### config.mk
export PLATFORM = ihp-sg13g2
export DESIGN_NAME = vector_split_sequencer
export DESIGN_NICKNAME = d
export VERILOG_FILES = /design/src/rtl/vector_pkg.sv /design/src/rtl/vector_split_sequencer.sv
export SDC_FILE = /design/constraint.sdc
export NUM_CORES = 2
export LEC_CHECK = 0
export BUFFER_PORTS_ARGS = -buffer_cell sg13g2_buf_2
export CAP_MARGIN = 20
export CORE_AREA = 25 25 374 377
export CTS_CLUSTER_DIAMETER = 50
export DETAILED_ROUTE_END_ITERATION = 12
export DIE_AREA = 0 0 399 402
export GPL_TIMING_DRIVEN = 0
export PLACE_DENSITY_LB_ADDON = 0.25
export SKIP_LAST_GASP = 1
export SLEW_MARGIN = 25
export SYNTH_ARGS = -nofsm -noshare
export SYNTH_HDL_FRONTEND = slang
export SYNTH_SLANG_ARGS = --single-unit
export TNS_END_PERCENT = 5
### constraint.sdc
create_clock -name CLK -period 1.2 [get_ports CLK]
set_input_delay 0.12 -clock CLK [delete_from_list [all_inputs] [get_ports CLK]]
set_output_delay 0.12 -clock CLK [all_outputs]
set_load 0.05 [all_outputs]
### src/rtl/vector_pkg.sv
// Shared vector/lane geometry and split-sequencer types, common to the split and join paths so the
// lane-to-element mapping is defined in one place.
package vector_pkg;

  localparam int unsigned N      = 32;
  localparam int unsigned V      = 20;
  localparam int unsigned LANES  = 4;
  localparam int unsigned STRIDE = V / LANES;

  localparam int unsigned BeatW = (STRIDE > 1) ? $clog2(STRIDE) : 1;
  localparam int unsigned IdxW  = (V > 1) ? $clog2(V) : 1;
  localparam int unsigned LaneW = (LANES > 1) ? $clog2(LANES) : 1;

  typedef logic [N-1:0] elem_t;

  typedef enum logic [1:0] {
    IDLE = 2'd0,
    SEND = 2'd1,
    DONE = 2'd2
  } split_state_t;

  // Element carried by a lane on a given beat; lanes are STRIDE elements apart.
  function automatic logic [IdxW-1:0] elem_idx(input logic [BeatW-1:0] beat,
                                               input int unsigned lane);
    return IdxW'(beat) + IdxW'(lane * STRIDE);
  endfunction

endpackage

### src/rtl/vector_split_sequencer.sv
// Snapshots a V-element vector and streams it out as STRIDE interleaved beats of LANES elements.
// Optional stall counter output enabled by defining SPLIT_STALL_CNT_EN.
module vector_split_sequencer
  import vector_pkg::*;
(
  input  logic                        CLK,
  input  logic                        RST,
  input  logic                        start_i,
  input  logic [V-1:0][N-1:0]         vector_i,
  input  logic                        ready_i,
  output logic                        valid_o,
  output logic [LANES-1:0][N-1:0]     lanes_o,
  output logic [BeatW-1:0]            beat_o,
  output logic                        last_o,
  output logic                        busy_o,
  output logic                        done_o
`ifdef SPLIT_STALL_CNT_EN
  ,
  output logic [15:0]                 stall_cnt_o
`endif
);

  if (V % LANES != 0) begin : g_bad_cfg
    $error("vector_split_sequencer: V must be a multiple of LANES");
  end

  localparam logic [BeatW-1:0] LastBeat = BeatW'(STRIDE - 1);

  split_state_t         state_q, state_d;
  logic [V-1:0][N-1:0]  vec_q, vec_d;
  logic [BeatW-1:0]     beat_q, beat_d;

  always_comb begin
    state_d = state_q;
    vec_d   = vec_q;
    beat_d  = beat_q;
    unique case (state_q)
      IDLE: begin
        if (start_i) begin
          vec_d   = vector_i;
          beat_d  = '0;
          state_d = SEND;
        end
      end
      SEND: begin
        if (ready_i) begin
          if (beat_q == LastBeat) begin
            beat_d  = '0;
            state_d = DONE;
          end else begin
            beat_d = beat_q + BeatW'(1);
          end
        end
      end
      DONE:    state_d = IDLE;
      default: state_d = IDLE;
    endcase
  end

  always_ff @(posedge CLK) begin
    if (RST) begin
      state_q <= IDLE;
      vec_q   <= '0;
      beat_q  <= '0;
    end else begin
      state_q <= state_d;
      vec_q   <= vec_d;
      beat_q  <= beat_d;
    end
  end

  assign valid_o = (state_q == SEND);
  assign beat_o  = beat_q;
  assign last_o  = valid_o && (beat_q == LastBeat);
  assign busy_o  = (state_q != IDLE);
  assign done_o  = (state_q == DONE);

  // Lanes read zero whenever no beat is being offered.
  always_comb begin
    lanes_o = '0;
    if (state_q == SEND) begin
      for (int unsigned j = 0; j < LANES; j++) begin
        lanes_o[LaneW'(j)] = vec_q[elem_idx(beat_q, j)];
      end
    end
  end

`ifdef SPLIT_STALL_CNT_EN
  logic [15:0] stall_cnt_q, stall_cnt_d;

  always_comb begin
    stall_cnt_d = stall_cnt_q;
    if ((state_q == IDLE) && start_i) begin
      stall_cnt_d = '0;
    end else if (valid_o && !ready_i && (stall_cnt_q != 16'hFFFF)) begin
      stall_cnt_d = stall_cnt_q + 16'd1;
    end
  end

  always_ff @(posedge CLK) begin
    if (RST) begin
      stall_cnt_q <= '0;
    end else begin
      stall_cnt_q <= stall_cnt_d;
    end
  end

  assign stall_cnt_o = stall_cnt_q;
`endif

endmodule

### ihp-sg13g2_excerpts/config.mk
# Excerpt of ihp-sg13g2/config.mk
# A value set with ?= is a default, which the design's own settings replace.
export DONT_USE_CELLS += \
sg13g2_lgcp_1 \
sg13g2_sighold \
sg13g2_slgcp_1 \
sg13g2_dfrbp_2
export CORE_MARGIN ?= 17.5
export PLACE_DENSITY ?= 0.65
export MIN_ROUTING_LAYER    ?= Metal2
export MAX_ROUTING_LAYER    ?= Metal5
### ihp-sg13g2_excerpts/tech.lef
# Excerpt of ihp-sg13g2/lef/sg13g2_tech.lef
LAYER Metal2
  TYPE ROUTING ;
  DIRECTION VERTICAL ;
  PITCH 0.48 ;
  WIDTH 0.20 ;
END Metal2
LAYER Metal3
  TYPE ROUTING ;
  DIRECTION HORIZONTAL ;
  PITCH 0.42 ;
  WIDTH 0.20 ;
END Metal3
LAYER Metal4
  TYPE ROUTING ;
  DIRECTION VERTICAL ;
  PITCH 0.48 ;
  WIDTH 0.20 ;
END Metal4
LAYER Metal5
  TYPE ROUTING ;
  DIRECTION HORIZONTAL ;
  PITCH 0.42 ;
  WIDTH 0.20 ;
END Metal5
# Excerpt of ihp-sg13g2/lef/sg13g2_stdcell.lef
SITE CoreSite
  CLASS CORE ;
  SIZE 0.48 BY 3.78 ;
END CoreSite
### ihp-sg13g2_excerpts/setRC.tcl
# Excerpt of ihp-sg13g2/setRC.tcl
# Resistance in kohm and capacitance in pF, per um of wire. Final timing uses extracted values instead.
set_layer_rc -layer Metal2 -resistance 2.53519E-03 -capacitance 1.69121E-04
set_layer_rc -layer Metal3 -resistance 1.54329E-03 -capacitance 1.82832E-04
set_layer_rc -layer Metal4 -resistance 6.31424E-04 -capacitance 1.66454E-04
set_layer_rc -layer Metal5 -resistance 6.84051E-04 -capacitance 8.57431E-05
set_wire_rc -signal -resistance 2.07259E-03 -capacitance 1.73072E-04
set_wire_rc -clock -resistance 2.48603E-03 -capacitance 1.44812E-04
### ihp-sg13g2_excerpts/cells.lib
/* An excerpt, not the whole library; the values are those that the flow read. It holds, for a
   selection of cell families, the type with the most instances after synthesis. Some cells of the
   worst setup path after layout are included. Delay tables are given for some arcs of that path,
   cut to the rows and columns near its slews and loads. Of an arc's conditions, only those that set
   its delay on the path are kept. The other tables are samples, cut to their first index points.
   Other cells, attributes and tables are omitted. */
/* ihp-sg13g2/lib/sg13g2_stdcell_typ_1p20V_25C.lib */
library (sg13g2_stdcell_typ_1p20V_25C) {
  delay_model : table_lookup;
  capacitive_load_unit (1,pf);
  leakage_power_unit : "1pW";
  time_unit : "1ns";
  voltage_unit : "1V";
  nom_temperature : 25;
  nom_voltage : 1.2;
  operating_conditions (sg13g2_stdcell_typ_1p20V_25C) {
    process : 1;
    temperature : 25;
    voltage : 1.2;
  }
  power_lut_template (POWER_7x7ds1) {
    variable_1 : input_transition_time;
    variable_2 : total_output_net_capacitance;
  }
  lu_table_template (TIMING_DELAY_7x7ds1) {
    variable_1 : input_net_transition;
    variable_2 : total_output_net_capacitance;
  }
  power_lut_template (passive_POWER_7x1ds1) {
    variable_1 : input_transition_time;
  }
  cell (sg13g2_a21oi_2) {
    area : 14.5152;
    cell_leakage_power : 228.946;
    pin (Y) {
      direction : "output";
      function : "!((A1*A2)+B1)";
      max_capacitance : 0.6;
    }
    pin (A1) {
      direction : "input";
      capacitance : 0.00581304;
    }
    pin (A2) {
      direction : "input";
      capacitance : 0.00608028;
    }
    pin (B1) {
      direction : "input";
      capacitance : 0.00564011;
    }
  }
  cell (sg13g2_a22oi_1) {
    area : 10.8486;
    pin (Y) {
      direction : "output";
      function : "!((A1*A2)+(B1*B2))";
      max_capacitance : 0.3;
      timing () {
        related_pin : "B2";
        timing_sense : negative_unate;
        timing_type : combinational;
        when : "(A1 * !A2)";
        cell_rise (TIMING_DELAY_7x7ds1) {
          index_1 ("0.0966, 0.174");
          index_2 ("0.001, 0.0234, 0.039");
          values ( \
            "0.0767183, 0.216653, 0.307048", \
            "0.0944001, 0.250369, 0.341671" \
          );
        }
      }
    }
    pin (A1) {
      direction : "input";
      capacitance : 0.00310361;
    }
    pin (A2) {
      direction : "input";
      capacitance : 0.00309569;
    }
    pin (B1) {
      direction : "input";
      capacitance : 0.00303787;
    }
    pin (B2) {
      direction : "input";
      capacitance : 0.00301539;
    }
  }
  cell (sg13g2_buf_16) {
    area : 45.36;
    pin (X) {
      direction : "output";
      function : "A";
      max_capacitance : 4.8;
      timing () {
        related_pin : "A";
        timing_sense : positive_unate;
        timing_type : combinational;
        cell_rise (TIMING_DELAY_7x7ds1) {
          index_1 ("0.0186, 0.0966");
          index_2 ("0.001, 0.3744");
          values ( \
            "0.0559696, 0.129942", \
            "0.09361, 0.168776" \
          );
        }
      }
    }
    pin (A) {
      direction : "input";
      capacitance : 0.0170499;
    }
  }
  cell (sg13g2_buf_2) {
    area : 9.072;
    pin (X) {
      direction : "output";
      function : "A";
      max_capacitance : 0.6;
      timing () {
        related_pin : "A";
        timing_sense : positive_unate;
        timing_type : combinational;
        cell_fall (TIMING_DELAY_7x7ds1) {
          index_1 ("0.0186, 0.0966");
          index_2 ("0.0468, 0.078, 0.1296");
          values ( \
            "0.122568, 0.157706, 0.215185", \
            "0.160149, 0.195372, 0.252816" \
          );
        }
      }
    }
    pin (A) {
      direction : "input";
      capacitance : 0.00261926;
    }
  }
  cell (sg13g2_buf_8) {
    area : 23.5872;
    pin (X) {
      direction : "output";
      function : "A";
      max_capacitance : 2.4;
      timing () {
        related_pin : "A";
        timing_sense : positive_unate;
        timing_type : combinational;
        cell_rise (TIMING_DELAY_7x7ds1) {
          index_1 ("0.0186, 0.0966, 0.174");
          index_2 ("0.001, 0.1872");
          values ( \
            "0.0558704, 0.128711", \
            "0.0936785, 0.167695", \
            "0.118276, 0.194256" \
          );
        }
      }
    }
    pin (A) {
      direction : "input";
      capacitance : 0.00856578;
    }
  }
  cell (sg13g2_dfrbpq_1) {
    area : 48.9888;
    cell_leakage_power : 510.516;
    pin (Q) {
      direction : "output";
      function : "IQ";
      max_capacitance : 0.3;
    }
    pin (CLK) {
      direction : "input";
      capacitance : 0.00276968;
      internal_power () {
        rise_power (passive_POWER_7x1ds1) {
          index_1 ("0.0186, 0.0966");
          values ( \
            "0.0110468, 0.0106605" \
          );
        }
      }
    }
    pin (D) {
      direction : "input";
      capacitance : 0.00141962;
    }
    pin (RESET_B) {
      direction : "input";
      capacitance : 0.00508666;
    }
    ff (IQ,IQN) {
      clear : "RESET_B'";
      clocked_on : "CLK";
      next_state : "D";
    }
  }
  cell (sg13g2_dfrbpq_2) {
    area : 50.8032;
    pin (Q) {
      direction : "output";
      function : "IQ";
      max_capacitance : 0.6;
      timing () {
        related_pin : "CLK";
        timing_sense : non_unate;
        timing_type : rising_edge;
        cell_rise (TIMING_DELAY_7x7ds1) {
          index_1 ("0.0186, 0.0966, 0.174");
          index_2 ("0.001, 0.0468");
          values ( \
            "0.167479, 0.239245", \
            "0.205028, 0.276785", \
            "0.230715, 0.302456" \
          );
        }
      }
    }
    pin (CLK) {
      direction : "input";
      capacitance : 0.00277906;
    }
    pin (D) {
      direction : "input";
      capacitance : 0.00142328;
    }
    pin (RESET_B) {
      direction : "input";
      capacitance : 0.00513072;
    }
    ff (IQ,IQN) {
      clear : "RESET_B'";
      clocked_on : "CLK";
      next_state : "D";
    }
  }
  cell (sg13g2_inv_1) {
    area : 5.4432;
    pin (Y) {
      direction : "output";
      function : "!(A)";
      max_capacitance : 0.3;
      timing () {
        related_pin : "A";
        timing_sense : negative_unate;
        timing_type : combinational;
        cell_fall (TIMING_DELAY_7x7ds1) {
          index_1 ("0.174, 0.3294");
          index_2 ("0.001, 0.0234, 0.039");
          values ( \
            "0.0504068, 0.151895, 0.196172", \
            "0.0639681, 0.20284, 0.259958" \
          );
        }
      }
    }
    pin (A) {
      direction : "input";
      capacitance : 0.00286745;
    }
  }
  cell (sg13g2_mux4_1) {
    area : 38.1024;
    cell_leakage_power : 464.975;
    pin (X) {
      direction : "output";
      function : "(A0*(!S0*!S1))+(A1*(S0*!S1))+(A2*(!S0*S1))+(A3*(S0*S1))";
      max_capacitance : 0.3;
      timing () {
        related_pin : "S1";
        timing_sense : negative_unate;
        timing_type : combinational;
        when : "(A0 * !A2 * !S0)";
        cell_fall (TIMING_DELAY_7x7ds1) {
          index_1 ("0.174, 0.3294");
          index_2 ("0.001, 0.0234, 0.039");
          values ( \
            "0.163474, 0.241906, 0.281089", \
            "0.193493, 0.271724, 0.310685" \
          );
        }
      }
      internal_power () {
        related_pin : "S1";
        rise_power (POWER_7x7ds1) {
          index_1 ("0.0186, 0.0966");
          index_2 ("0.001, 0.0234, 0.039");
          values ( \
            "0.00743647, 0.00773567, 0.00778137", \
            "0.00772987, 0.00809227, 0.00811607" \
          );
        }
      }
    }
    pin (A0) {
      direction : "input";
      capacitance : 0.0027824;
    }
    pin (A1) {
      direction : "input";
      capacitance : 0.00275974;
    }
    pin (A2) {
      direction : "input";
      capacitance : 0.00278105;
    }
    pin (A3) {
      direction : "input";
      capacitance : 0.00284281;
    }
    pin (S0) {
      direction : "input";
      capacitance : 0.00824878;
    }
    pin (S1) {
      direction : "input";
      capacitance : 0.00501805;
    }
  }
  cell (sg13g2_nand2_1) {
    area : 7.2576;
    cell_leakage_power : 81.2456;
    pin (Y) {
      direction : "output";
      function : "!(A*B)";
      max_capacitance : 0.3;
    }
    pin (A) {
      direction : "input";
      capacitance : 0.00288593;
    }
    pin (B) {
      direction : "input";
      capacitance : 0.00297812;
    }
  }
}
* Use of the excerpt's cells after synthesis
** Instances and area
- nand2_1 :: count 791, total area 5740.8 um2
- dfrbpq_1 :: count 645, total area 31597.8 um2
- a21oi_2 :: count 500, total area 7257.6 um2
- mux4_1 :: count 194, total area 7391.9 um2
- inv_1 :: count 125, total area 680.4 um2
- a22oi_1 :: count 122, total area 1323.5 um2
- buf_16 :: count 59, total area 2676.2 um2
- buf_8 :: count 58, total area 1368.1 um2
- buf_2 :: count 23, total area 208.7 um2
- types not in the excerpt (25) :: count 976, total area 10590.7 um2
- total :: count 3493, total area 68835.5 um2

* Cell delays on the worst setup path of the routed design
Loads are pin plus wire capacitance. Wire resistance can move a delay away from a plain table lookup.
** Start of the path
- Path type :: register to output
- Clock arrival at the launching flip-flop :: 0.4044 ns
** Arc by arc
- dfrbpq_2 :: arc CLK to Q, edges rise to rise, input wire delay 0.0000 ns, input transition 0.0232 ns, fanout 2, load 0.0268 pF, cell delay 0.2099 ns
- buf_8 :: arc A to X, edges rise to rise, input wire delay 0.0006 ns, input transition 0.0658 ns, fanout 2, load 0.0234 pF, cell delay 0.0876 ns
- buf_16 :: arc A to X, edges rise to rise, input wire delay 0.0002 ns, input transition 0.0268 ns, fanout 6, load 0.0469 pF, cell delay 0.0689 ns
- buf_16 :: arc A to X, edges rise to rise, input wire delay 0.0003 ns, input transition 0.0254 ns, fanout 3, load 0.0298 pF, cell delay 0.0648 ns
- buf_16 :: arc A to X, edges rise to rise, input wire delay 0.0006 ns, input transition 0.0215 ns, fanout 6, load 0.0852 pF, cell delay 0.0737 ns
- buf_8 :: arc A to X, edges rise to rise, input wire delay 0.0010 ns, input transition 0.0338 ns, fanout 3, load 0.0466 pF, cell delay 0.0808 ns
- buf_8 :: arc A to X, edges rise to rise, input wire delay 0.0005 ns, input transition 0.0356 ns, fanout 3, load 0.0582 pF, cell delay 0.0856 ns
- buf_2 :: arc A to X, edges rise to rise, input wire delay 0.0000 ns, input transition 0.0413 ns, fanout 8, load 0.1003 pF, cell delay 0.2106 ns
- mux4_1 :: arc S1 to X, edges rise to fall, input wire delay 0.0037 ns, input transition 0.2096 ns, fanout 1, load 0.0209 pF, cell delay 0.2396 ns
- a22oi_1 :: arc B2 to Y, edges fall to rise, input wire delay 0.0006 ns, input transition 0.0970 ns, fanout 1, load 0.0185 pF, cell delay 0.1859 ns
- inv_1 :: arc A to Y, edges rise to fall, input wire delay 0.0005 ns, input transition 0.1864 ns, fanout 1, load 0.0131 pF, cell delay 0.1078 ns
- buf_2 :: arc A to X, edges fall to fall, input wire delay 0.0003 ns, input transition 0.0799 ns, fanout 1, load 0.0660 pF, cell delay 0.1721 ns
** End of the path
- Arrival time :: 2.0024 ns
- Data required time :: 1.0800 ns
- Slack :: -0.9224 ns

==> results by group <==
Status
  • Outcome: complete, but fails checks
  • Failing checks: max-fanout violations, negative setup slack

Route
  • ANT nets after route: 0
  • Number of vias per cell: 7.09
  • Initial detailed-routing violation count: 6746
  • # DRC: 0
  • Metal3 wire length: 125000 µm
  • WL Metal2: 135000 µm
  • Metal4 wire len: 55700 µm
  • Total Wirelength: 319000 µm
  • First-pass iteration count of the detailed router: 5
  • Via count: 43822
  • Average wire per standard cell: between 50 and 60 µm

Worst setup path
  • Worst path buffer plus inverter count: 9
  • WP data required: 1080 ps
  • Crit-path cells: buf_8, buf_16, buf_16, buf_16, buf_8, buf_8, buf_2, mux4_1, a22oi_1, inv_1, buf_2
  • CP max-delay cell: mux4_1
  • Worst setup path class: flop to output port
  • Crit path max-delay family: buffers and inverters
  • Worst flop-to-flop path startpoint: state_q[1]$_SDFFE_PP0P_
  • Arr. time, crit path: 2000 ps
  • Crit-path max FO: 8
  • Worst reg2reg setup slack: -670 ps
  • Reg-to-Reg End: vec_q[303]$_SDFFE_PP0P_
  • Worst setup SP type: flop
  • CP max stage delay: 240 ps
  • WP depth: 11
  • R2r worst-path depth: 12
  • Critical Path End Type: output port

GRT
  • Largest net degree at the start of global routing: 17
  • Number of global-route vias before repair: 39934
  • Grt ovf: 0
  • Initial antenna violation count: 0
  • First-pass GRT wire length: 408000 µm
  • All-Layer GR Usage: around a quarter

Clocking
  • Clock Latency Late Sink: 420 ps
  • Clk root buf: buf_16
  • Worst-path clk slew: 20 ps
  • CTS buffer count: 162
  • Max clock buf depth: 4
  • Number of clock sinks: 645
  • H-Tree Depth: 5
  • TritonCTS clock tree: done

Synth
  • Synthesized flop and latch total: 645
  • Area share of the largest cell type after synthesis: roughly 46%
  • Cell Area, Synth: 68800 µm²
  • Yosys top cell by area: dfrbpq_1
  • Syn Inst Count: roughly 3500
  • Distinct cells, synth: 34
  • Synth Warn #: 1
  • Synth area leaders: dfrbpq_1 46%, mux4_1 11%, a21oi_2 11%
  • Syn avg cell area: 19.7 µm²
  • Post-synth top flop: dfrbpq_1
  • Post-synthesis sequential area ratio: 45.9%

STA
  • Actual slew at the worst max-slew pin: ~410 ps
  • RSZ-0062 raised after global routing: yes
  • Worst Skew: 15.0 ps
  • Slack of the critical path: -922 ps
  • Hold_ws: 100 ps
  • Fin crit share: 177%
  • Max-slew violation count: 0
  • Slew headroom: 83.5%
  • Post-Route Setup TNS: -274410 ps
  • F_max: roughly 470 MHz
  • Final Hold Viols: 0
  • Max-fanout violation count: 1
  • Finish-stage setup viols: 724
  • Min cycle time layout: 2120 ps

Floorplan
  • Die height: 402 µm
  • # IOs: between 700 and 800
  • Row cnt: 92
  • Starting Density: 56.8%
  • Tapcell Cnt: 0
  • Die footprint: 160000 µm²
  • Horiz. Die Dim: 399 µm
  • Core area: 121000 µm²

Worst hold path
  • Min-delay src: RST
  • Hold endpoint: vec_q[19]$_SDFFE_PP0P_
  • Hold depth: 4
  • Worst hold path class: primary input to flop

Layout
  • Most frequent cells in the layout: 783 x nand2_1, 752 x buf_2, 645 x tiehi
  • Most common cell after layout, fill and taps aside: nand2_1
  • Fillers: around 3000
  • Count of nets after finishing: 6749
  • Share of layout cells above drive strength 1: 39.6%
  • Layout overhead on the synthesized area: 56.6%
  • # diodes: 0

Place
  • GPL Wtd Cong: 0.624
  • # port buffers: about 780
  • DP HPWL: roughly 210000 µm

Job
  • Max cap viols: 0

Power
  • VDD IR max: 0.0402 V
  • Pleak: 2.23 µW
  • PwrDens: 696 nW/µm²
[per-stage QoR]
step / std cells / total power [µW] / area (µm²) / worst slack, ps / utilization [%]
3_5_place_dp: 5207 / 38500 / 82800 / -1850 / 68.3
5_1_grt: 6183 / 75700 / 108000 / -1010 / 88.9
2_1_floorplan: 4137 / 35400 / 73600 / -148 / -
4_1_cts: 6134 / 72700 / 106000 / -861 / 87.3
3_3_place_gp: 4912 / 37900 / 80700 / -406 / 66.6
6_report: 6183 / 75000 / 108000 / -922 / 88.9
[routing by layer]
metal	up-vias	global-route usage, %	part of all wire [%]
Metal1	17331	-	-
Metal5	-	0.418	1.1
Metal4	264	8.59	17
Metal2	21169	55.9	42
Metal3	5058	34.4	39
[logic make-up (layout without fill, tap and decap cells)]
logic type,count (synthesis),count (layout),synth area share (%)
mux,230,230,11.7
compound gates,813,813,15.1
buf+inv,440,2486,10.1
simple gates,1364,1364,17.2
other cells,1,645,0.0105
flops,645,645,45.9
[registers in the layout, indices dropped and copies added, names as in the netlist]
register	cells
beat_o	3
state_q	2
vec_q	640
[power breakdown]
group          internal (µW)  total [µW]  switching [µW]
Sequential             30600       31300             713
Combinational           4790        9840            5050
Clock                  23800       33900           10100
Total                  59100       75000           15900
[worst register-to-register path, stage by stage, from the launching register on]
cell,delay [ps]
dfrbpq_2,200
buf_16,80
nor2_2,30
buf_2,80
nand2_2,60
buf_8,80
buf_8,120
buf_8,110
buf_1,280
buf_4,210
buf_1,250
nand2_1,140
a21oi_2,100
[worst max path at each step]
stage | from | endpoint | slack, ps
after floorplan | beat_o[1]$_SDFFE_PP0P_ | lanes_o[41] | -150
after global placement | beat_o[0]$_SDFFE_PP0P_ | lanes_o[65] | -410
after detailed placement | beat_o[1]$_SDFFE_PP0P_ | lanes_o[85] | -1850
after CTS | beat_o[1]$_SDFFE_PP0P_ | lanes_o[70] | -860
after global routing | beat_o[1]$_SDFFE_PP0P_ | lanes_o[108] | -1010
final | beat_o[1]$_SDFFE_PP0P_ | lanes_o[108] | -920
[synthesized netlist by cell type, types with 2 or more instances]
cell type,instances
nor2b_1,4
nor2_1,14
or4_1,4
nor2_2,5
nand2_2,501
mux2_1,36
buf_16,59
or2_1,2
a22oi_1,122
nand3b_1,2
buf_4,99
nand2b_1,11
and2_1,10
inv_1,125
mux4_1,194
buf_1,74
buf_8,58
a21oi_1,153
a221oi_1,8
nand2_1,791
a21oi_2,500
dfrbpq_1,645
nor3_1,7
nand3_1,9
o21ai_1,22
buf_2,23
a21o_1,8
[area by class of cell]
type / count / area (µm²) / area share, %
clock inverters: 37 / 296 / 0.274
clock buffers: 205 / 8860 / 8.22
tie cells: 645 / 4680 / 4.34
repair buffers: 1808 / 24300 / 22.6
flip-flops and latches: 645 / 31600 / 29.3
plain buffers: 309 / 6880 / 6.38
inverters: 127 / 742 / 0.688
multi-input cells: 2407 / 30400 / 28.2
[what timing repair did]
| item | CTS | global route |
|---|---|---|
| hold buffers | 642 | 0 |
| endpoints found under the hold margin | 643 | 0 |
| setup buffers | 45 | 49 |
| pin swaps | 44 | 27 |
| endpoints found under the setup margin | 757 | 769 |
| cloned | 0 | 0 |
| gates resized for setup | 379 | 202 |
Note: power is estimated with default switching activity, not from simulation.
